**src/rtl/mips_pkg.sv**
```systemverilog
// ---------------------------------------------------------------------------
// mips_pkg
//   Shared types and constants for the MIPS front end. Holds the fetch FSM
//   state type, the bubble instruction word and the opcode field values that
//   main_decoder decodes from instr_d[31:26].
//   No ports (package).
// ---------------------------------------------------------------------------
package mips_pkg;

  typedef enum logic [1:0] {
    S_REQ  = 2'd0,
    S_WAIT = 2'd1,
    S_HOLD = 2'd2
  } fetch_state_e;

  localparam logic [31:0] NOP_INSTR = 32'h0000_0000;

  localparam logic [5:0] OP_RTYPE = 6'h00;
  localparam logic [5:0] OP_J     = 6'h02;
  localparam logic [5:0] OP_JAL   = 6'h03;
  localparam logic [5:0] OP_BEQ   = 6'h04;
  localparam logic [5:0] OP_BNE   = 6'h05;
  localparam logic [5:0] OP_ADDI  = 6'h08;
  localparam logic [5:0] OP_LW    = 6'h23;
  localparam logic [5:0] OP_SW    = 6'h2B;

  // Instruction addresses are always word aligned.
  function automatic logic [31:0] word_align(input logic [31:0] addr);
    return addr & 32'hFFFF_FFFC;
  endfunction

endpackage

```
**src/rtl/fetch_stage_if.sv**
```systemverilog
// ---------------------------------------------------------------------------
// fetch_stage_if
//   Instruction-memory request/response channel between the fetch stage
//   (master) and instruction memory (slave).
//   req_valid  master->slave  request valid
//   req_addr   master->slave  byte address of the requested word
//   req_ready  slave->master  request accepted this cycle
//   rsp_valid  slave->master  response word valid
//   rsp_data   slave->master  instruction word
// ---------------------------------------------------------------------------
interface fetch_stage_if;
  logic        req_valid;
  logic [31:0] req_addr;
  logic        req_ready;
  logic        rsp_valid;
  logic [31:0] rsp_data;

  modport master (
    output req_valid, req_addr,
    input  req_ready, rsp_valid, rsp_data
  );

  modport slave (
    input  req_valid, req_addr,
    output req_ready, rsp_valid, rsp_data
  );
endinterface

```
**src/rtl/fetch_stage_if_id_reg.sv**
```systemverilog
// ---------------------------------------------------------------------------
// if_id_reg
//   IF/ID pipeline register. Priority: reset, flush (bubble), stall (hold),
//   load (new word), otherwise bubble.
//   clk, rst_n       clock, synchronous active-low reset
//   flush            force a bubble, overrides stall
//   stall            keep current contents
//   load             capture instr_in / pc_plus4_in as a valid instruction
//   instr_d          registered instruction (NOP when invalid)
//   pc_plus4_d       registered pc+4 of instr_d
//   valid_d          register holds a real instruction
// ---------------------------------------------------------------------------
module if_id_reg
  import mips_pkg::*;
(
  input  logic        clk,
  input  logic        rst_n,
  input  logic        flush,
  input  logic        stall,
  input  logic        load,
  input  logic [31:0] instr_in,
  input  logic [31:0] pc_plus4_in,
  output logic [31:0] instr_d,
  output logic [31:0] pc_plus4_d,
  output logic        valid_d
);

  logic [31:0] ir_instr_q, ir_instr_d;
  logic [31:0] ir_pc4_q, ir_pc4_d;
  logic        ir_valid_q, ir_valid_d;

  always_comb begin
    ir_instr_d = ir_instr_q;
    ir_pc4_d   = ir_pc4_q;
    ir_valid_d = ir_valid_q;
    if (flush) begin
      ir_instr_d = NOP_INSTR;
      ir_valid_d = 1'b0;
    end else if (!stall) begin
      if (load) begin
        ir_instr_d = instr_in;
        ir_pc4_d   = pc_plus4_in;
        ir_valid_d = 1'b1;
      end else begin
        // pc_plus4_d keeps its last value under a bubble; only valid/instr matter
        ir_instr_d = NOP_INSTR;
        ir_valid_d = 1'b0;
      end
    end
  end

  always_ff @(posedge clk) begin
    if (!rst_n) begin
      ir_instr_q <= NOP_INSTR;
      ir_pc4_q   <= 32'h0;
      ir_valid_q <= 1'b0;
    end else begin
      ir_instr_q <= ir_instr_d;
      ir_pc4_q   <= ir_pc4_d;
      ir_valid_q <= ir_valid_d;
    end
  end

  assign instr_d    = ir_instr_q;
  assign pc_plus4_d = ir_pc4_q;
  assign valid_d    = ir_valid_q;

endmodule

```
**src/rtl/fetch_stage.sv**
```systemverilog
// ---------------------------------------------------------------------------
// fetch_stage
//   Instruction fetch plus IF/ID register. Owns the PC, keeps at most one
//   instruction-memory request outstanding, applies decode redirects and
//   hazard stalls.
//   Build option: FETCH_PERF_EN adds perf_fetch_cnt / perf_bubble_cnt.
//   clk, rst_n       clock, synchronous active-low reset
//   stall_d          hold IF/ID and PC
//   redirect_valid   taken branch/jump from decode (beats stall_d)
//   redirect_pc      redirect target, low two bits ignored
//   imem             instruction memory channel (master side)
//   instr_d          IF/ID instruction, NOP when invalid
//   pc_plus4_d       IF/ID pc+4
//   valid_d          IF/ID holds a real instruction
//   perf_fetch_cnt   (FETCH_PERF_EN) instructions loaded into IF/ID
//   perf_bubble_cnt  (FETCH_PERF_EN) cycles IF/ID loaded a bubble
//
//   state  | meaning
//   S_REQ  | request for pc presented, waiting for req_ready
//   S_WAIT | request accepted, waiting for rsp_valid
//   S_HOLD | word received during stall, parked in hold register
// ---------------------------------------------------------------------------
module fetch_stage
  import mips_pkg::*;
#(
  parameter logic [31:0] RESET_PC = 32'h0000_0000
) (
  input  logic                clk,
  input  logic                rst_n,
  input  logic                stall_d,
  input  logic                redirect_valid,
  input  logic [31:0]         redirect_pc,
  fetch_stage_if.master       imem,
  output logic [31:0]         instr_d,
  output logic [31:0]         pc_plus4_d,
  output logic                valid_d
`ifdef FETCH_PERF_EN
  ,
  output logic [31:0]         perf_fetch_cnt,
  output logic [31:0]         perf_bubble_cnt
`endif
);

  fetch_state_e state_q, state_d;
  logic [31:0]  pc_q, pc_d;
  logic         discard_q, discard_d;
  logic [31:0]  hold_q, hold_d;

  logic [31:0]  pc_plus4;
  logic [31:0]  redirect_tgt;
  logic         deliver;
  logic [31:0]  deliver_instr;

  assign pc_plus4     = pc_q + 32'd4;
  assign redirect_tgt = word_align(redirect_pc);

  // The unaccepted request simply follows pc, so a redirect in S_REQ retargets
  // it on the next cycle without extra state.
  assign imem.req_valid = rst_n && (state_q == S_REQ);
  assign imem.req_addr  = pc_q;

  always_comb begin
    state_d       = state_q;
    pc_d          = pc_q;
    discard_d     = discard_q;
    hold_d        = hold_q;
    deliver       = 1'b0;
    deliver_instr = NOP_INSTR;

    unique case (state_q)
      S_REQ: begin
        if (redirect_valid) begin
          pc_d = redirect_tgt;
          // A request accepted in the redirect cycle is for the stale pc.
          if (imem.req_ready) begin
            state_d   = S_WAIT;
            discard_d = 1'b1;
          end
        end else if (imem.req_ready) begin
          state_d = S_WAIT;
        end
      end

      S_WAIT: begin
        if (redirect_valid) begin
          pc_d = redirect_tgt;
          if (imem.rsp_valid) begin
            state_d   = S_REQ;
            discard_d = 1'b0;
          end else begin
            discard_d = 1'b1;
          end
        end else if (imem.rsp_valid) begin
          if (discard_q) begin
            state_d   = S_REQ;
            discard_d = 1'b0;
          end else if (!stall_d) begin
            deliver       = 1'b1;
            deliver_instr = imem.rsp_data;
            pc_d          = pc_plus4;
            state_d       = S_REQ;
          end else begin
            hold_d  = imem.rsp_data;
            state_d = S_HOLD;
          end
        end
      end

      S_HOLD: begin
        if (redirect_valid) begin
          pc_d    = redirect_tgt;
          state_d = S_REQ;
        end else if (!stall_d) begin
          deliver       = 1'b1;
          deliver_instr = hold_q;
          pc_d          = pc_plus4;
          state_d       = S_REQ;
        end
      end

      default: begin
        state_d = S_REQ;
      end
    endcase
  end

  always_ff @(posedge clk) begin
    if (!rst_n) begin
      state_q   <= S_REQ;
      pc_q      <= RESET_PC;
      discard_q <= 1'b0;
      hold_q    <= NOP_INSTR;
    end else begin
      state_q   <= state_d;
      pc_q      <= pc_d;
      discard_q <= discard_d;
      hold_q    <= hold_d;
    end
  end

  if_id_reg u_if_id_reg (
    .clk         (clk),
    .rst_n       (rst_n),
    .flush       (redirect_valid),
    .stall       (stall_d),
    .load        (deliver),
    .instr_in    (deliver_instr),
    .pc_plus4_in (pc_plus4),
    .instr_d     (instr_d),
    .pc_plus4_d  (pc_plus4_d),
    .valid_d     (valid_d)
  );

`ifdef FETCH_PERF_EN
  logic [31:0] fetch_cnt_q, fetch_cnt_d;
  logic [31:0] bubble_cnt_q, bubble_cnt_d;
  logic        bubble_load;

  // Mirrors the IF/ID priority: a flush or an unstalled empty cycle is a bubble.
  assign bubble_load = redirect_valid || (!stall_d && !deliver);

  always_comb begin
    fetch_cnt_d  = fetch_cnt_q;
    bubble_cnt_d = bubble_cnt_q;
    if (deliver)     fetch_cnt_d  = fetch_cnt_q + 32'd1;
    if (bubble_load) bubble_cnt_d = bubble_cnt_q + 32'd1;
  end

  always_ff @(posedge clk) begin
    if (!rst_n) begin
      fetch_cnt_q  <= 32'h0;
      bubble_cnt_q <= 32'h0;
    end else begin
      fetch_cnt_q  <= fetch_cnt_d;
      bubble_cnt_q <= bubble_cnt_d;
    end
  end

  assign perf_fetch_cnt  = fetch_cnt_q;
  assign perf_bubble_cnt = bubble_cnt_q;
`endif

endmodule

```
**src/flat_wrapper.sv**
```systemverilog
// flat-port wrapper written by rule: the top's interface ports become plain ports
module fetch_stage_flat import mips_pkg::*;
#(
  parameter logic [31:0] RESET_PC = 32'h0000_0000
)
  (clk, rst_n, stall_d, redirect_valid, redirect_pc, instr_d, pc_plus4_d, valid_d, imem_req_valid, imem_req_addr, imem_req_ready, imem_rsp_valid, imem_rsp_data);
  fetch_stage_if imem_i ();
  input  logic clk;
  input  logic rst_n;
  input  logic stall_d;
  input  logic redirect_valid;
  input  logic [31:0] redirect_pc;
  output logic [31:0] instr_d;
  output logic [31:0] pc_plus4_d;
  output logic valid_d;
  output wire logic [$bits(imem_i.req_valid)-1:0] imem_req_valid;
  output wire logic [$bits(imem_i.req_addr)-1:0] imem_req_addr;
  input wire logic [$bits(imem_i.req_ready)-1:0] imem_req_ready;
  input wire logic [$bits(imem_i.rsp_valid)-1:0] imem_rsp_valid;
  input wire logic [$bits(imem_i.rsp_data)-1:0] imem_rsp_data;
  assign imem_req_valid = imem_i.req_valid;
  assign imem_req_addr = imem_i.req_addr;
  assign imem_i.req_ready = imem_req_ready;
  assign imem_i.rsp_valid = imem_rsp_valid;
  assign imem_i.rsp_data = imem_rsp_data;
  fetch_stage #(.RESET_PC(RESET_PC)) u_core (.clk(clk), .rst_n(rst_n), .stall_d(stall_d), .redirect_valid(redirect_valid), .redirect_pc(redirect_pc), .imem(imem_i), .instr_d(instr_d), .pc_plus4_d(pc_plus4_d), .valid_d(valid_d));
endmodule
```
**config.mk**
```make
export PLATFORM = ihp-sg13g2
export DESIGN_NAME = fetch_stage_flat
export DESIGN_NICKNAME = d
export VERILOG_FILES = /design/src/rtl/mips_pkg.sv /design/src/rtl/fetch_stage_if.sv /design/src/rtl/fetch_stage_if_id_reg.sv /design/src/rtl/fetch_stage.sv /design/src/flat_wrapper.sv
export SDC_FILE = /design/constraint.sdc
export NUM_CORES = 1
export LEC_CHECK = 0
export BUFFER_PORTS_ARGS = -buffer_cell sg13g2_buf_2
export CAP_MARGIN = 25
export CELL_PAD_IN_SITES_DETAIL_PLACEMENT = 1
export CELL_PAD_IN_SITES_GLOBAL_PLACEMENT = 2
export CORE_MARGIN = 20
export CORE_UTILIZATION = 32
export DETAILED_ROUTE_END_ITERATION = 10
export PLACE_DENSITY_LB_ADDON = 0.1
export SETUP_SLACK_MARGIN = 0.5
export SYNTH_ARGS = -nofsm -noshare
export SYNTH_HDL_FRONTEND = slang
export SYNTH_SLANG_ARGS = --single-unit
```
**constraint.sdc**
```tcl
create_clock -name clk -period 1.3 [get_ports clk]
set_input_delay 0.065 -clock clk [delete_from_list [all_inputs] [get_ports clk]]
set_output_delay 0.065 -clock clk [all_outputs]
set_load 0.1 [all_outputs]
```
**ihp-sg13g2_excerpts/config.mk**
```make
# Excerpt of ihp-sg13g2/config.mk
# A value set with ?= is a default, which the design's own settings replace.
export DONT_USE_CELLS += \
sg13g2_lgcp_1 \
sg13g2_sighold \
sg13g2_slgcp_1 \
sg13g2_dfrbp_2
export MIN_ROUTING_LAYER    ?= Metal2
export MAX_ROUTING_LAYER    ?= Metal5
```
**ihp-sg13g2_excerpts/tech.lef**
```lef
# Excerpt of ihp-sg13g2/lef/sg13g2_tech.lef
LAYER Metal1
  TYPE ROUTING ;
  DIRECTION HORIZONTAL ;
  PITCH 0.42 ;
  WIDTH 0.16 ;
END Metal1
LAYER Metal2
  TYPE ROUTING ;
  DIRECTION VERTICAL ;
  PITCH 0.48 ;
  WIDTH 0.20 ;
END Metal2
LAYER Metal3
  TYPE ROUTING ;
  DIRECTION HORIZONTAL ;
  PITCH 0.42 ;
  WIDTH 0.20 ;
END Metal3
LAYER Metal4
  TYPE ROUTING ;
  DIRECTION VERTICAL ;
  PITCH 0.48 ;
  WIDTH 0.20 ;
END Metal4
LAYER Metal5
  TYPE ROUTING ;
  DIRECTION HORIZONTAL ;
  PITCH 0.42 ;
  WIDTH 0.20 ;
END Metal5
# Excerpt of ihp-sg13g2/lef/sg13g2_stdcell.lef
SITE CoreSite
  CLASS CORE ;
  SIZE 0.48 BY 3.78 ;
END CoreSite
```
**ihp-sg13g2_excerpts/setRC.tcl**
```tcl
# Excerpt of ihp-sg13g2/setRC.tcl
# kohm/um and pF/um, for estimates until the routed wires are extracted.
set_layer_rc -layer Metal2 -resistance 2.53519E-03 -capacitance 1.69121E-04
set_layer_rc -layer Metal3 -resistance 1.54329E-03 -capacitance 1.82832E-04
set_layer_rc -layer Metal4 -resistance 6.31424E-04 -capacitance 1.66454E-04
set_layer_rc -layer Metal5 -resistance 6.84051E-04 -capacitance 8.57431E-05
set_wire_rc -signal -resistance 2.07259E-03 -capacitance 1.73072E-04
set_wire_rc -clock -resistance 2.48603E-03 -capacitance 1.44812E-04
```
**ihp-sg13g2_excerpts/cells.lib**
```liberty
/* An excerpt, not the whole library; the values are those that the flow read. It holds, for a
   selection of cell families, the type with the most total area after synthesis of run 1. It also
   covers part of the worst setup path after synthesis of run 1. Delay tables are given for some
   arcs of that path. Everything else is left out. */
/* ihp-sg13g2/lib/sg13g2_stdcell_typ_1p20V_25C.lib */
library (sg13g2_stdcell_typ_1p20V_25C) {
  delay_model : table_lookup;
  capacitive_load_unit (1,pf);
  leakage_power_unit : "1pW";
  time_unit : "1ns";
  voltage_unit : "1V";
  input_threshold_pct_fall : 50;
  input_threshold_pct_rise : 50;
  nom_temperature : 25;
  nom_voltage : 1.2;
  output_threshold_pct_fall : 50;
  output_threshold_pct_rise : 50;
  slew_lower_threshold_pct_fall : 20;
  slew_lower_threshold_pct_rise : 20;
  slew_upper_threshold_pct_fall : 80;
  slew_upper_threshold_pct_rise : 80;
  operating_conditions (sg13g2_stdcell_typ_1p20V_25C) {
    process : 1;
    temperature : 25;
    voltage : 1.2;
  }
  lu_table_template (TIMING_DELAY_7x7ds1) {
    variable_1 : input_net_transition;
    variable_2 : total_output_net_capacitance;
  }
  cell (sg13g2_a21oi_1) {
    area : 9.072;
    cell_leakage_power : 114.477;
    pin (Y) {
      direction : "output";
      function : "!((A1*A2)+B1)";
    }
    pin (A1) {
      direction : "input";
      capacitance : 0.00301392;
    }
    pin (A2) {
      direction : "input";
      capacitance : 0.00304949;
    }
    pin (B1) {
      direction : "input";
      capacitance : 0.00287829;
    }
  }
  cell (sg13g2_buf_4) {
    area : 14.5152;
    pin (X) {
      direction : "output";
      function : "A";
      timing () {
        related_pin : "A";
        timing_sense : positive_unate;
        timing_type : combinational;
        cell_fall (TIMING_DELAY_7x7ds1) {
          index_1 ("0.0186, 0.0966, 0.174, 0.3294, 0.6408, 1.263, 2.5074");
          index_2 ("0.001, 0.0936, 0.156, 0.2592, 0.432, 0.72, 1.2");
          values ( \
            "0.0624446, 0.126646, 0.162059, 0.219971, 0.3164, 0.47678, 0.744084", \
            "0.0998451, 0.165055, 0.200625, 0.258456, 0.354944, 0.515315, 0.782426", \
            "0.124525, 0.191821, 0.227359, 0.285247, 0.381483, 0.541902, 0.809068", \
            "0.159644, 0.231784, 0.267445, 0.325087, 0.421314, 0.581694, 0.848629", \
            "0.206049, 0.287523, 0.324136, 0.381138, 0.476863, 0.636349, 0.903047", \
            "0.260422, 0.356317, 0.393672, 0.451581, 0.546171, 0.704788, 0.970741", \
            "0.316414, 0.433542, 0.476436, 0.536923, 0.632485, 0.792146, 1.05667" \
          );
        }
      }
    }
    pin (A) {
      direction : "input";
      capacitance : 0.00370215;
    }
  }
  cell (sg13g2_dfrbpq_1) {
    area : 48.9888;
    cell_leakage_power : 510.516;
    pin (Q) {
      direction : "output";
      function : "IQ";
    }
    pin (CLK) {
      direction : "input";
      capacitance : 0.00276968;
    }
    pin (D) {
      direction : "input";
      capacitance : 0.00141962;
    }
    pin (RESET_B) {
      direction : "input";
      capacitance : 0.00508666;
    }
    ff (IQ,IQN) {
      clear : "RESET_B'";
      clocked_on : "CLK";
      next_state : "D";
    }
  }
  cell (sg13g2_nand2_1) {
    area : 7.2576;
    cell_leakage_power : 81.2456;
    pin (Y) {
      direction : "output";
      function : "!(A*B)";
    }
    pin (A) {
      direction : "input";
      capacitance : 0.00288593;
    }
    pin (B) {
      direction : "input";
      capacitance : 0.00297812;
    }
  }
  cell (sg13g2_nand3_1) {
    area : 9.072;
    pin (Y) {
      direction : "output";
      function : "!(A*B*C)";
      timing () {
        related_pin : "B";
        timing_sense : negative_unate;
        timing_type : combinational;
        cell_fall (TIMING_DELAY_7x7ds1) {
          index_1 ("0.0186, 0.0966, 0.174, 0.3294, 0.6408, 1.263, 2.5074");
          index_2 ("0.001, 0.0234, 0.039, 0.0648, 0.108, 0.18, 0.3");
          values ( \
            "0.0533148, 0.188643, 0.281644, 0.435409, 0.692412, 1.12095, 1.83511", \
            "0.0793009, 0.223065, 0.316535, 0.470481, 0.727995, 1.15692, 1.87092", \
            "0.0964369, 0.254611, 0.349713, 0.504202, 0.761771, 1.19054, 1.9057", \
            "0.119542, 0.308527, 0.411013, 0.569884, 0.82877, 1.25777, 1.97299", \
            "0.151558, 0.395689, 0.514605, 0.689952, 0.960926, 1.39386, 2.10871", \
            "0.19783, 0.52577, 0.675432, 0.886294, 1.19177, 1.65365, 2.38264", \
            "0.268195, 0.709684, 0.911292, 1.18024, 1.55747, 2.09096, 2.88425" \
          );
        }
      }
    }
    pin (A) {
      direction : "input";
      capacitance : 0.00287977;
    }
    pin (B) {
      direction : "input";
      capacitance : 0.00300949;
    }
    pin (C) {
      direction : "input";
      capacitance : 0.00297917;
    }
  }
  cell (sg13g2_o21ai_1) {
    area : 9.072;
    cell_leakage_power : 126.64;
    pin (Y) {
      direction : "output";
      function : "!((A1+A2)*B1)";
    }
    pin (A1) {
      direction : "input";
      capacitance : 0.00337155;
    }
    pin (A2) {
      direction : "input";
      capacitance : 0.0033406;
    }
    pin (B1) {
      direction : "input";
      capacitance : 0.00320963;
    }
  }
  cell (sg13g2_or4_1) {
    area : 14.5152;
    pin (X) {
      direction : "output";
      function : "(A+B+C+D)";
      timing () {
        related_pin : "D";
        timing_sense : positive_unate;
        timing_type : combinational;
        cell_fall (TIMING_DELAY_7x7ds1) {
          index_1 ("0.0186, 0.0966, 0.174, 0.3294, 0.6408, 1.263, 2.5074");
          index_2 ("0.001, 0.0234, 0.039, 0.0648, 0.108, 0.18, 0.3");
          values ( \
            "0.140717, 0.227439, 0.269335, 0.331066, 0.429531, 0.590212, 0.856676", \
            "0.166576, 0.253652, 0.295168, 0.357419, 0.455544, 0.61642, 0.883114", \
            "0.190548, 0.278023, 0.319844, 0.382225, 0.48088, 0.641735, 0.908405", \
            "0.228767, 0.317814, 0.359922, 0.422907, 0.522306, 0.683671, 0.950641", \
            "0.28448, 0.377771, 0.420189, 0.482628, 0.582711, 0.744735, 1.0125", \
            "0.356484, 0.462667, 0.506908, 0.571073, 0.669032, 0.830473, 1.09893", \
            "0.458188, 0.582065, 0.629707, 0.696459, 0.79715, 0.960207, 1.22607" \
          );
        }
      }
    }
    pin (A) {
      direction : "input";
      capacitance : 0.00258785;
    }
    pin (B) {
      direction : "input";
      capacitance : 0.00249715;
    }
    pin (C) {
      direction : "input";
      capacitance : 0.00246439;
    }
    pin (D) {
      direction : "input";
      capacitance : 0.00238229;
    }
  }
}
```
Word-level counts from Yosys, hierarchy flattened
Cells that the tools add are included.
{"block": "classes", "addsub": 1, "n_eq_ne": 8, "n_mux": 33, "n_bitwise": 4, "n_reduce_logical": 10}
{"operator": "two-way mux 32 bit", "n": 9}
{"operator": "one-hot mux 32 bit (3 select lines)", "n": 1}
{"operator": "one-hot mux 32 bit (2 select lines)", "n": 1}
{"operator": "adder 32 x 3 -> 32 bit, second input constant", "n": 1}
{"operator": "two-way mux 2 bit", "n": 8}
{"operator": "two-way mux 1 bit", "n": 11}
{"operator": "inequality test 3 bit, second input constant", "n": 3}
{"operator": "AND reduction 4 bit", "n": 2}
{"operator": "inequality test 2 bit, second input constant", "n": 3}
{"operator": "one-hot mux 2 bit (3 select lines)", "n": 1}
{"operator": "AND reduction 3 bit", "n": 2}
{"operator": "AND reduction 5 bit", "n": 1}
{"operator": "inverter 1 bit", "n": 4}
{"operator": "one-hot mux 1 bit (2 select lines)", "n": 2}
{"operator": "nonzero test 3 bit", "n": 1}
{"operator": "equality test 2 x 1 -> 1 bit, second input constant", "n": 1}
{"operator": "equality test 2 bit, second input constant", "n": 1}
{"operator": "zero test 2 bit", "n": 1}
{"operator": "nonzero test 2 bit", "n": 1}
{"operator": "OR reduction 2 bit", "n": 1}
{"operator": "logical AND 1 bit", "n": 1}
{"block": "word_totals", "ff_bits": 132, "inputBits": 70, "output_inout_bits": 98}

Longest topological paths before layout
Gate-level depths: netlist of run 1.
{"block": "depth", "word_depth": 6, "mapped_depth": 10, "mapped_depth_nobuf": 5}

Modules after synthesis
Synthesis of run 1 repeated with hierarchy kept, for this count alone.
{"block": "hier_totals", "cells_unflattened": 905, "hier_area_um2": 13599.5}
{"module": "fetch_stage", "n_inst": 1, "cells_per_inst": 610, "area_per_inst_um2": 8326.3, "seq_area_each_um2": 3184.3}
{"module": "if_id_reg", "n_inst": 1, "cells_per_inst": 295, "area_per_inst_um2": 5273.3, "seq_area_each_um2": 3184.3}

Worst setup path before layout of run 1
OpenSTA, ideal clock, no wires.
{"block": "synth_timing", "kind": "reg2reg", "start": "reg u_core.pc_q[3], in the netlist u_core.imem.req_addr[3]", "end": "reg u_core.pc_q[25], in the netlist u_core.imem.req_addr[25]", "setup_ns": 0.125, "arrival_time_ns": 1.571, "path_slack_ns": -0.396, "path_stages_with_launch": 9, "period_less_slack_ns": 1.696, "path_cell_list": "dfrbpq_1 -> buf_16 -> nand3_1 -> buf_4 -> nor4_2 -> buf_8 -> nand4_1 -> or4_1 -> nand4_1"}
{"block": "synth_via", "elab_chain_cells": 6, "elab_cells_between_ends": 7}
{"element": "start: declaration", "line": "fetch_stage.sv:45", "source": "logic [31:0] pc_q, pc_d;"}
{"element": "start signal: assignment", "line": "fetch_stage.sv:135", "source": "pc_q <= pc_d;"}
{"element": "adder 32 x 3 -> 32 bit (*)", "line": "fetch_stage.sv:54", "source": "assign pc_plus4 = pc_q + 32'd4;"}
{"element": "two-way mux 32 bit (*)", "line": "fetch_stage.sv:97, fetch_stage.sv:113"}
{"element": "two-way mux 32 bit", "line": "fetch_stage.sv:94", "source": "if (discard_q) begin"}
{"element": "two-way mux 32 bit", "line": "fetch_stage.sv:93", "source": "end else if (imem.rsp_valid) begin"}
{"element": "two-way mux 32 bit", "line": "fetch_stage.sv:85", "source": "if (redirect_valid) begin"}
{"element": "one-hot mux 32 bit (3 select lines) (*)", "line": "fetch_stage.sv:70", "source": "unique case (state_q)"}
Mark *: on every way between the ends. The rest lies on a longest branch, timed or not. The select of a mux whose other input is x is not followed.
A chain may end at the register's enable or synchronous reset.

Final worst setup path of run 1
{"block": "layout_timing", "start": "reg u_core.pc_q[4], in the netlist u_core.imem.req_addr[4]", "end": "reg u_core.pc_q[5], in the netlist u_core.imem.req_addr[5]"}
The elaborated chain is that of the path after synthesis.

Cells and area after synthesis of run 1, for the excerpt's cell types
{"cell_type": "dfrbpq_1", "n": 128, "total_area_um2": 6270.6}
{"cell_type": "o21ai_1", "n": 78, "total_area_um2": 707.6}
{"cell_type": "nand2_1", "n": 85, "total_area_um2": 616.9}
{"cell_type": "a21oi_1", "n": 63, "total_area_um2": 571.5}
{"cell_type": "nand3_1", "n": 33, "total_area_um2": 299.4}
{"cell_type": "buf_4", "n": 19, "total_area_um2": 275.8}
{"cell_type": "or4_1", "n": 7, "total_area_um2": 101.6}
{"cell_type": "other types (31)", "n": 397, "total_area_um2": 4116.9}
{"cell_type": "total", "n": 810, "total_area_um2": 12960.3}

Cell delays on the worst setup path before layout of run 1
OpenSTA, ideal clock, no wires.
{"block": "synth_path_start", "kind": "reg2reg", "launch_clock_arrival_ns": 0.0000}
{"cell_type": "dfrbpq_1", "pins": "CLK -> Q", "edges": "rise -> rise", "input_transition_ns": 0.0000, "output_load_pF": 0.1173, "cell_delay_ns": 0.4730, "t_out_ns": 0.4730}
{"cell_type": "buf_16", "pins": "A -> X", "edges": "rise -> rise", "input_transition_ns": 0.4798, "output_load_pF": 0.0228, "cell_delay_ns": 0.1822, "t_out_ns": 0.6552}
{"cell_type": "nand3_1", "pins": "B -> Y", "edges": "rise -> fall", "input_transition_ns": 0.0405, "output_load_pF": 0.0061, "cell_delay_ns": 0.0921, "t_out_ns": 0.7473}
{"cell_type": "buf_4", "pins": "A -> X", "edges": "fall -> fall", "input_transition_ns": 0.1190, "output_load_pF": 0.0372, "cell_delay_ns": 0.1327, "t_out_ns": 0.8800}
{"cell_type": "nor4_2", "pins": "A -> Y", "edges": "fall -> rise", "input_transition_ns": 0.0456, "output_load_pF": 0.0087, "cell_delay_ns": 0.1663, "t_out_ns": 1.0464}
{"cell_type": "buf_8", "pins": "A -> X", "edges": "rise -> rise", "input_transition_ns": 0.1533, "output_load_pF": 0.0326, "cell_delay_ns": 0.1245, "t_out_ns": 1.1708}
{"cell_type": "nand4_1", "pins": "C -> Y", "edges": "rise -> fall", "input_transition_ns": 0.0356, "output_load_pF": 0.0080, "cell_delay_ns": 0.1410, "t_out_ns": 1.3118}
{"cell_type": "or4_1", "pins": "D -> X", "edges": "fall -> fall", "input_transition_ns": 0.1910, "output_load_pF": 0.0058, "cell_delay_ns": 0.2134, "t_out_ns": 1.5251}
{"cell_type": "nand4_1", "pins": "B -> Y", "edges": "fall -> rise", "input_transition_ns": 0.0536, "output_load_pF": 0.0014, "cell_delay_ns": 0.0454, "t_out_ns": 1.5705}
{"block": "synth_path_end", "arrival_time_ns": 1.5705, "required_time_ns": 1.1749, "path_slack_ns": -0.3957}

==> results of run 1 <==
power by group:
| group | internal [mW] | switching, mW | total [mW] |
|---|---|---|---|
| sequential | 5.51 | 0.0753 | 5.59 |
| clock | 3.72 | 1.59 | 5.31 |
| combinational | 0.982 | 0.970 | 1.95 |
| total | 10.2 | 2.63 | 12.9 |
placed cells by master, fill, tap and decap left out, types with 25 or more instances in the layout:
cell type,synthesis,layout
buf_8,9,167
buf_1,38,132
tiehi,1,128
buf_2,23,104
dfrbpq_2,0,88
o21ai_1,78,78
buf_16,2,78
dlygate4sd3_1,0,62
nand2_1,85,51
a22oi_1,47,47
dfrbpq_1,128,40
nand4_1,37,37
nand2b_1,37,36
nand2_2,1,35
a21oi_1,63,35
nand3_1,33,33
nor2b_1,37,30
a21oi_2,0,28
nor2_1,43,25
tightest hold or removal path, cell delays in order:
cell	delay, ns
buf_2	0.06
mux2_1	0.12
a22oi_1	0.09
nor2_1	0.04
cells by family (layout without fill, tap and decap cells):
kind of cell	after synthesis	in the layout	synth area share, %
compound gates	204	204	15.43
xor+xnor	19	19	2.128
buf+inv	103	568	8.820
flops	128	128	48.38
mux	7	7	0.9800
other cells	2	132	0.1120
simple gates	347	347	24.15
layer usage:
metal / vias to the layer above / track usage, % / share of wire [%]
Metal5: - / 0 / 0
Metal4: 0 / 0.05989 / 1.6
Metal3: 85 / 13.63 / 41
Metal2: 3630 / 22.66 / 58
Metal1: 3986 / - / -
worst min path at each step:
stage                            startpoint                       to  slack, ns
final                        redirect_pc[4]  u_core.imem.req_addr[4]       0.03
after global routing         redirect_pc[4]  u_core.imem.req_addr[4]       0.02
after CTS                    redirect_pc[4]  u_core.imem.req_addr[4]      0.005
after detailed placement  imem_rsp_data[20]        u_core.hold_q[20]       0.25
after global placement     imem_rsp_data[7]         u_core.hold_q[7]       0.24
after floorplan            imem_rsp_data[4]         u_core.hold_q[4]       0.16
cell type report:
cell class	count	area, um2
sequential	128	6430
multi-input combinational	577	6073
fill	2410	15320
inverter	11	65.32
tie	132	958.0
timing repair buffer	499	9025
clock buffer	58	1569
what timing repair did:
action                                 in CTS  in global routing
setup endpoints to repair                 220                221
resized for setup                         262                350
setup buffers                              65                 27
endpoints found under the hold margin      69                  0
hold buffers                               62                  0
pin swaps                                  58                101
registers in the layout (all words and copies together) (netlist names):
name / cells
u_core.u_if_id_reg.valid_d: 1
u_core.u_if_id_reg.instr_d: 32
u_core.u_if_id_reg.pc_plus4_d: 30
u_core.hold_q: 32
u_core.discard_q: 1
u_core.imem.req_addr: 30
u_core.state_q: 2
==> impl_metrics.yaml, run 1 <==
sta:
  hold_viol_final: 0
  finClkSkew_ns: 0.008359
  min_period_ns: 1.450
  holdWs_ns: 0.02630
  drv_fanout: 1
  fmax_ghz: 0.6896
  setup_slack_ns: -0.1501
  final_max_slew_viol_count: 0
  setup_tns_ns: -1.904
  fin_crit_sh_pct: 111.5
  worst_slew_pin_slew_ns: 0.2737
  setup_viol: 34
  relSlewSlack_pct: 89.09
  rsz0062_at_grt: "yes"
drt:
  wl_um: 42360
  vias: 7701
  wl_metal2_um: 24460
  routedWlPerCell_um: 30.15
  first_iter_violations: 348
  wl_metal4_um: 687
  drc: 0
  vias_per_cell: 5.481
  firstDrtPassIters: 4
  dr_wl_metal3_um: 17210
  detail-route-antenna-nets: 0
placement:
  pre_cts_ws_ns: -0.1521
  dp_cells: 1193
  placed_cell_area_mm2: 0.01624
  place_congestion: 0.5216
  hpwlAfterDp_um: 28380
  numPortBuffers: 161
floorplan:
  num_rows: 52
  design.die.area_mm2: 0.05821
  start_util_pct: 32.87
  ios: 168
  n_tap_cell: 0
  core_area_mm2: 0.03944
  die_y_um: 241.3
  die_w_um: 241.3
synth:
  synth_top_area_share_pct: 48.38
  yosysMostFrequentCell: "dfrbpq_1"
  synth_commonest_cells: "dfrbpq_1 (128), nand2_1 (85), o21ai_1 (78)"
  synthDistinctLibCells: 38
  yosysTopAreaCell: "dfrbpq_1"
  synth-seq-cells: 128
  syn_area_per_cell_um2: 16.00
  syn_inst: 810
  ys.flop_type: "dfrbpq_1"
  yosys-top-cells-area: "dfrbpq_1 (48%), o21ai_1 (5.5%), nand2_1 (4.8%), a21oi_1 (4.4%), a22oi_1 (3.9%)"
  yosys_warnings: 1
  seq_area_frac_synth_pct: 48.38
  synth_area_mm2: 0.01296
worst_setup_path:
  critPathMaxStageDelay_ns: 0.19
  cp-start-kind: "register"
  crit_start: "u_core.imem.req_addr[4]"
  end_kind: "register"
  cp.required_ns: 1.55
  worstReg2RegEnd: "u_core.imem.req_addr[5]"
  r2r_start: "u_core.imem.req_addr[4]"
  crit_chain: "nand3_1 -> buf_1 -> buf_2 -> buf_1 -> buf_1 -> buf_1 -> buf_1 -> buf_1 -> buf_2 -> nor4_2 -> a21o_1 -> a22oi_1 -> nor2_1"
  r2r_cells: 13
  crit_type: "register to register"
  cp_max_fo: 2
  path_buf_inv: 8
  crit_path_end: "u_core.imem.req_addr[5]"
  worst-path-stages: 13
  arrival_ns: 1.70
  cp_common_cell: "buf_1"
  r2r_setup_slack_ns: -0.15
  cp_slowest_cell: "dfrbpq_2"
  cpLargestDelayFamily: "buffers and inverters"
outcome:
  violations: "fanout limit, setup timing"
  status: "finished, violations left"
final_layout:
  syn_to_final_growth_pct: 86.09
  nets: 1468
  diodes: 0
  drive_above_1_share_pct: 40.85
  utilization_pct: 61.16
  final_cells: 1405
  final_area_mm2: 0.02412
global_route:
  antenna_found_initial: 0
  grt_use_total_pct: 8.841
  grt-ovfl-total: 0
  grt_pass1_vias: 8168
  grt_pass1_wl_um: 58940
  grt_start_max_net_pins: 17
pwr:
  leakage_nw: 1118
  ir_worst_vdd_mv: 15.00
  totalPowerFinal_mw: 12.85
  p_per_area_mw_per_mm2: 532.8
clocking:
  cts-root-buf: "buf_8"
  clockBufferDepth: 3
  h-tree-depth: 5
  clkLatencyLatePin_ns: 0.37
  cts_sinks: 128
  cts_tree: "built"
  clkSlewWorstSetupHoldPaths_ns: 0.03
  cts_buffers: 49
worst_hold_path:
  min_path_cells: 4
  hold_class: "input pin to register"
job:
  cap_violations: 0
Power figures use the tool's default switching activity.
==> inputs of run 2 (changes only) <==
--- a/config.mk
+++ b/config.mk
@@ -13,6 +13,7 @@
 export CORE_UTILIZATION = 32
 export DETAILED_ROUTE_END_ITERATION = 10
 export PLACE_DENSITY_LB_ADDON = 0.1
+export RECOVER_POWER = 100
 export SETUP_SLACK_MARGIN = 0.5
 export SYNTH_ARGS = -nofsm -noshare
 export SYNTH_HDL_FRONTEND = slang
==> impl_metrics.yaml, run 2 (synthesis gave the netlist of run 1 again) <==
pwr:
  p_per_area_mw_per_mm2: 554.6
  ir_worst_vdd_mv: 14.89
  leakage_nw: 1144
floorplan:
  die_w_um: 241.3
  core_area_mm2: 0.03944
  n_tap_cell: 0
  ios: 168
  start_util_pct: 32.87
  num_rows: 52
  design.die.area_mm2: 0.05821
  die_y_um: 241.3
sta:
  min_period_ns: 1.458
  finClkSkew_ns: 0.008452
  relSlewSlack_pct: 82.17
  fin_crit_sh_pct: 112.1
  setup_slack_ns: -0.1575
  final_max_slew_viol_count: 0
  rsz0062_at_grt: "yes"
  worst_slew_pin_slew_ns: 0.4472
  setup_viol: 44
  fmax_ghz: 0.6861
  drv_fanout: 1
  holdWs_ns: 0.02802
  setup_tns_ns: -2.808
  hold_viol_final: 0
final_layout:
  drive_above_1_share_pct: 35.02
  final_cells: 1405
  syn_to_final_growth_pct: 77.77
  mostFrequentLayoutCell: "buf_1"
  diodes: 0
  seqCellArea_mm2: 0.006399
  fill_cells: 2495
  multi_input_area_mm2: 0.006073
  final_cell_mix: "buf_1 (197), tiehi (128), buf_8 (103), buf_2 (103)"
  nets: 1468
clocking:
  cts_sinks: 128
  clkSlewWorstSetupHoldPaths_ns: 0.03
  cts-root-buf: "buf_8"
  clkLatencyLatePin_ns: 0.37
  h-tree-depth: 5
  clockBufferDepth: 3
  cts_buffers: 49
  cts_tree: "built"
drt:
  dr_wl_metal3_um: 17220
  wl_metal2_um: 24490
  vias: 7698
  drc: 0
  firstDrtPassIters: 4
  wl_um: 42400
  vias_per_cell: 5.479
  detail-route-antenna-nets: 0
  wl_metal4_um: 685
  routedWlPerCell_um: 30.18
  first_iter_violations: 334
worst_setup_path:
  cp_max_fo: 2
  arrival_ns: 1.71
  cp-start-kind: "register"
  worstReg2RegEnd: "u_core.imem.req_addr[5]"
  r2r_setup_slack_ns: -0.16
  cp.required_ns: 1.55
  r2r_start: "u_core.imem.req_addr[4]"
  r2r_cells: 13
  crit_start: "u_core.imem.req_addr[4]"
  crit_type: "register to register"
  crit_path_end: "u_core.imem.req_addr[5]"
  end_kind: "register"
placement:
  place_congestion: 0.5216
  numPortBuffers: 161
  hpwlAfterDp_um: 28380
  pre_cts_ws_ns: -0.1521
  dp_cells: 1193
worst_hold_path:
  hold_class: "input pin to register"
global_route:
  grt_pass1_wl_um: 58940
  grt-ovfl-total: 0
  antenna_found_initial: 0
  grt_pass1_vias: 8168
  grt_start_max_net_pins: 17
  grt_use_total_pct: 8.841
outcome:
  violations: "fanout limit, setup timing"
  status: "finished, violations left"
job:
  cap_violations: 0
[run 2: metal layers]
metal   track usage, %  share of wire, %  vias up
Metal5               0                 0        -
Metal4         0.05989               1.6        0
Metal3           13.63                41       87
Metal2           22.66                58     3628
Metal1               -                 -     3983
[run 2: critical path: stages, from the launching register on]
cell and delay [ns]:
dfrbpq_2 0.19, nand3_1 0.12, buf_1 0.10, buf_2 0.08, buf_1 0.07, buf_1 0.08, buf_1 0.08, buf_1 0.07
buf_1 0.07, buf_2 0.08, nor4_2 0.15, a21o_1 0.11, a22oi_1 0.08, nor2_1 0.06
[run 2: report_power, final]
| part | switching (mW) | total [mW] | internal [mW] |
|---|---|---|---|
| Sequential | 0.0666 | 5.57 | 5.50 |
| Combinational | 0.971 | 1.90 | 0.926 |
| Clock | 1.59 | 5.31 | 3.72 |
| Total | 2.63 | 12.8 | 10.2 |
[run 2: through the flow]
| stage | instance area [um2] | util (%) | total power, mW |
|---|---|---|---|
| floorplan | 14610 | - | 6.435 |
| global placement | 16230 | 41.15 | 6.732 |
| detailed placement | 16240 | 41.17 | 6.737 |
| CTS | 21450 | 54.38 | 12.63 |
| global route | 23040 | 58.43 | 13.17 |
| finish | 23040 | 58.43 | 12.78 |
[run 2: how the worst min path moves through the flow]
stage | endpoint | cells past startpoint | slack, ns | startpoint
6_report | u_core.imem.req_addr[4] | 4 | 0.03 | redirect_pc[4]
5_1_grt | u_core.imem.req_addr[4] | 4 | 0.02 | redirect_pc[4]
4_1_cts | u_core.imem.req_addr[4] | 4 | 0.005 | redirect_pc[4]
3_5_place_dp | u_core.hold_q[20] | 3 | 0.25 | imem_rsp_data[20]
3_3_place_gp | u_core.hold_q[7] | 3 | 0.24 | imem_rsp_data[7]
2_1_floorplan | u_core.hold_q[4] | 2 | 0.16 | imem_rsp_data[4]
[run 2: area by class of cell]
cell class	instances	share of cell area, %
inverter	11	0.2835
multi-input combinational	577	26.35
clock buffer	58	6.811
sequential	128	27.77
timing repair buffer	499	34.62
tie	132	4.157
[run 2: what timing repair did]
item	4_1_cts	5_1_grt
pin swaps	58	101
resized for setup	262	350
hold buffers	62	0
endpoints found under the setup margin	220	221
hold endpoints to repair	69	0
cloned	0	0
setup buffers	65	27
==> inputs of run 3 (changes only) <==
==> constraint.sdc (replaced) <==
create_clock -name clk -period 1.3 [get_ports clk]
set_input_delay 0.26 -clock clk [delete_from_list [all_inputs] [get_ports clk]]
set_output_delay 0.26 -clock clk [all_outputs]
set_load 0.1 [all_outputs]
==> impl_metrics.yaml, run 3 (synthesis gave the netlist of run 1 again) <==
global_route:
  grt.metal4_usage_pct: 0
  grt_pass1_wl_um: 59050
  antenna_found_initial: 0
  grt_use_total_pct: 8.897
  grtUsagemetal3_pct: 13.94
  grt-ovfl-total: 0
  grt_start_max_net_pins: 17
  use_metal2_pct: 22.57
  grt_pass1_vias: 7930
  busiest_layer: "Metal2"
pwr:
  ir_worst_vdd_mv: 14.11
  p_per_area_mw_per_mm2: 511.5
  combPwrFrac_pct: 14.8
  p_int_mw: 10.14
  p_switching_mw: 2.614
  leakage_nw: 1094
  swShare_pct: 20.50
  clockPowerShare_pct: 41.5
  totalPowerFinal_mw: 12.75
  seq_power_share_pct: 43.6
placement:
  numPortBuffers: 161
  hpwlAfterDp_um: 27380
  placed_cell_area_mm2: 0.01640
  place_congestion: 0.5268
floorplan:
  start_util_pct: 32.87
  n_tap_cell: 0
  die_w_um: 241.3
  design.die.area_mm2: 0.05821
  core_area_mm2: 0.03944
  num_rows: 52
  ios: 168
  die_y_um: 241.3
clocking:
  clkSlewWorstSetupHoldPaths_ns: 0.03
  clkLatencyLatePin_ns: 0.37
  h-tree-depth: 5
  cts_buffers: 49
  cts_tree: "built"
  cts_sinks: 128
  clockBufferDepth: 3
  cts-root-buf: "buf_8"
final_layout:
  nets: 1454
  diodes: 0
  syn_to_final_growth_pct: 92.37
  drive_above_1_share_pct: 37.77
  final_cell_mix: "buf_1 (165), buf_16 (149), tiehi (128)"
  mostFrequentLayoutCell: "buf_1"
  fill_cells: 2363
  final_area_mm2: 0.02494
worst_hold_path:
  min_path_cells: 3
  hold_class: "input pin to register"
worst_setup_path:
  cp_max_fo: 7
  cp-start-kind: "register"
  cp.required_ns: 1.54
  r2r_cells: 8
  crit_type: "register to register"
  end_kind: "register"
  arrival_ns: 1.67
drt:
  vias_per_cell: 5.359
  first_iter_violations: 298
  detail-route-antenna-nets: 0
  wl_um: 41570
  vias: 7449
  drc: 0
  firstDrtPassIters: 4
  routedWlPerCell_um: 29.91
sta:
  finClkSkew_ns: 0.006838
  worst_slew_pin_slew_ns: 0.2468
  min_period_ns: 1.425
  fin_crit_sh_pct: 109.6
  rsz0062_at_grt: "yes"
  holdWs_ns: 0.07279
  fmax_ghz: 0.7016
  hold_viol_final: 0
  setup_viol: 43
  final_max_slew_viol_count: 0
  drv_fanout: 1
  setup_tns_ns: -2.081
  relSlewSlack_pct: 90.16
  setup_slack_ns: -0.1253
job:
  cap_violations: 0
outcome:
  violations: "fanout limit, setup timing"
  status: "finished, violations left"
## run 3: cell count changes in the layout (fill, tap and decap cells not counted), sizes merged
cell,before,now
dlygate4sd3,62,0
buf,495,542
## run 3: area by class of cell
class,instances,area [um2],share of cell area (%)
Clock buffer,57,1562,6.265
Inverter,11,65.32,0.2620
Multi-Input combinational cell,577,6116,24.53
Sequential cell,128,6303,25.28
Tie cell,132,958.0,3.842
Timing Repair Buffer,485,9930,39.82
## run 3: path summary, 6_finish.rpt
kind | from | slack (ns) | to
min | imem_rsp_data[16] | 0.07 | u_core.hold_q[16]
max | u_core.imem.req_addr[2] | -0.13 | u_core.imem.req_addr[27]
min reg2reg | u_core.hold_q[20] | 0.30 | u_core.hold_q[20]
max reg2reg | u_core.imem.req_addr[2] | -0.13 | u_core.imem.req_addr[27]
## run 3: timing repair
item / CTS / global route
hold buffers: 0 / 0
gates resized for setup: 579 / 96
setup buffers: 88 / 52
endpoints found under the setup margin: 220 / 220
pin swaps: 95 / 64
## run 3: routing by layer
| layer | vias up | wire [um] |
|---|---|---|
| Metal5 | - | 10 |
| Metal4 | 2 | 401 |
| Metal3 | 73 | 17540 |
| Metal2 | 3403 | 23620 |
| Metal1 | 3971 | - |
## run 3: per-stage QoR
step / cells / utilization, % / worst slack [ns]
2_1_floorplan: 940 / - / -0.1529
3_3_place_gp: 1193 / 41.59 / -0.07428
3_5_place_dp: 1193 / 41.59 / -0.06879
4_1_cts: 1338 / 60.05 / -0.01541
5_1_grt: 1390 / 63.23 / -0.2170
6_report: 1390 / 63.23 / -0.1253
## run 3: worst max-delay path: stages, from the launching register on
cell and delay [ns]:
dfrbpq_2 0.19, nand3_1 0.18, buf_2 0.16, nor4_2 0.18, buf_8 0.14, buf_8 0.08, nand3_1 0.10, or4_1 0.23
nand4_1 0.05
## run 3: power groups by stage
stage                     combinational [mW]  sequential (mW)  clock [mW]
final                                   1.89             5.56        5.30
after global routing                    1.99             5.57        5.58
after CTS                               1.77             5.58        5.37
after detailed placement                1.17             5.59           0
after global placement                  1.17             5.59           0
after floorplan                        0.548             5.91           0
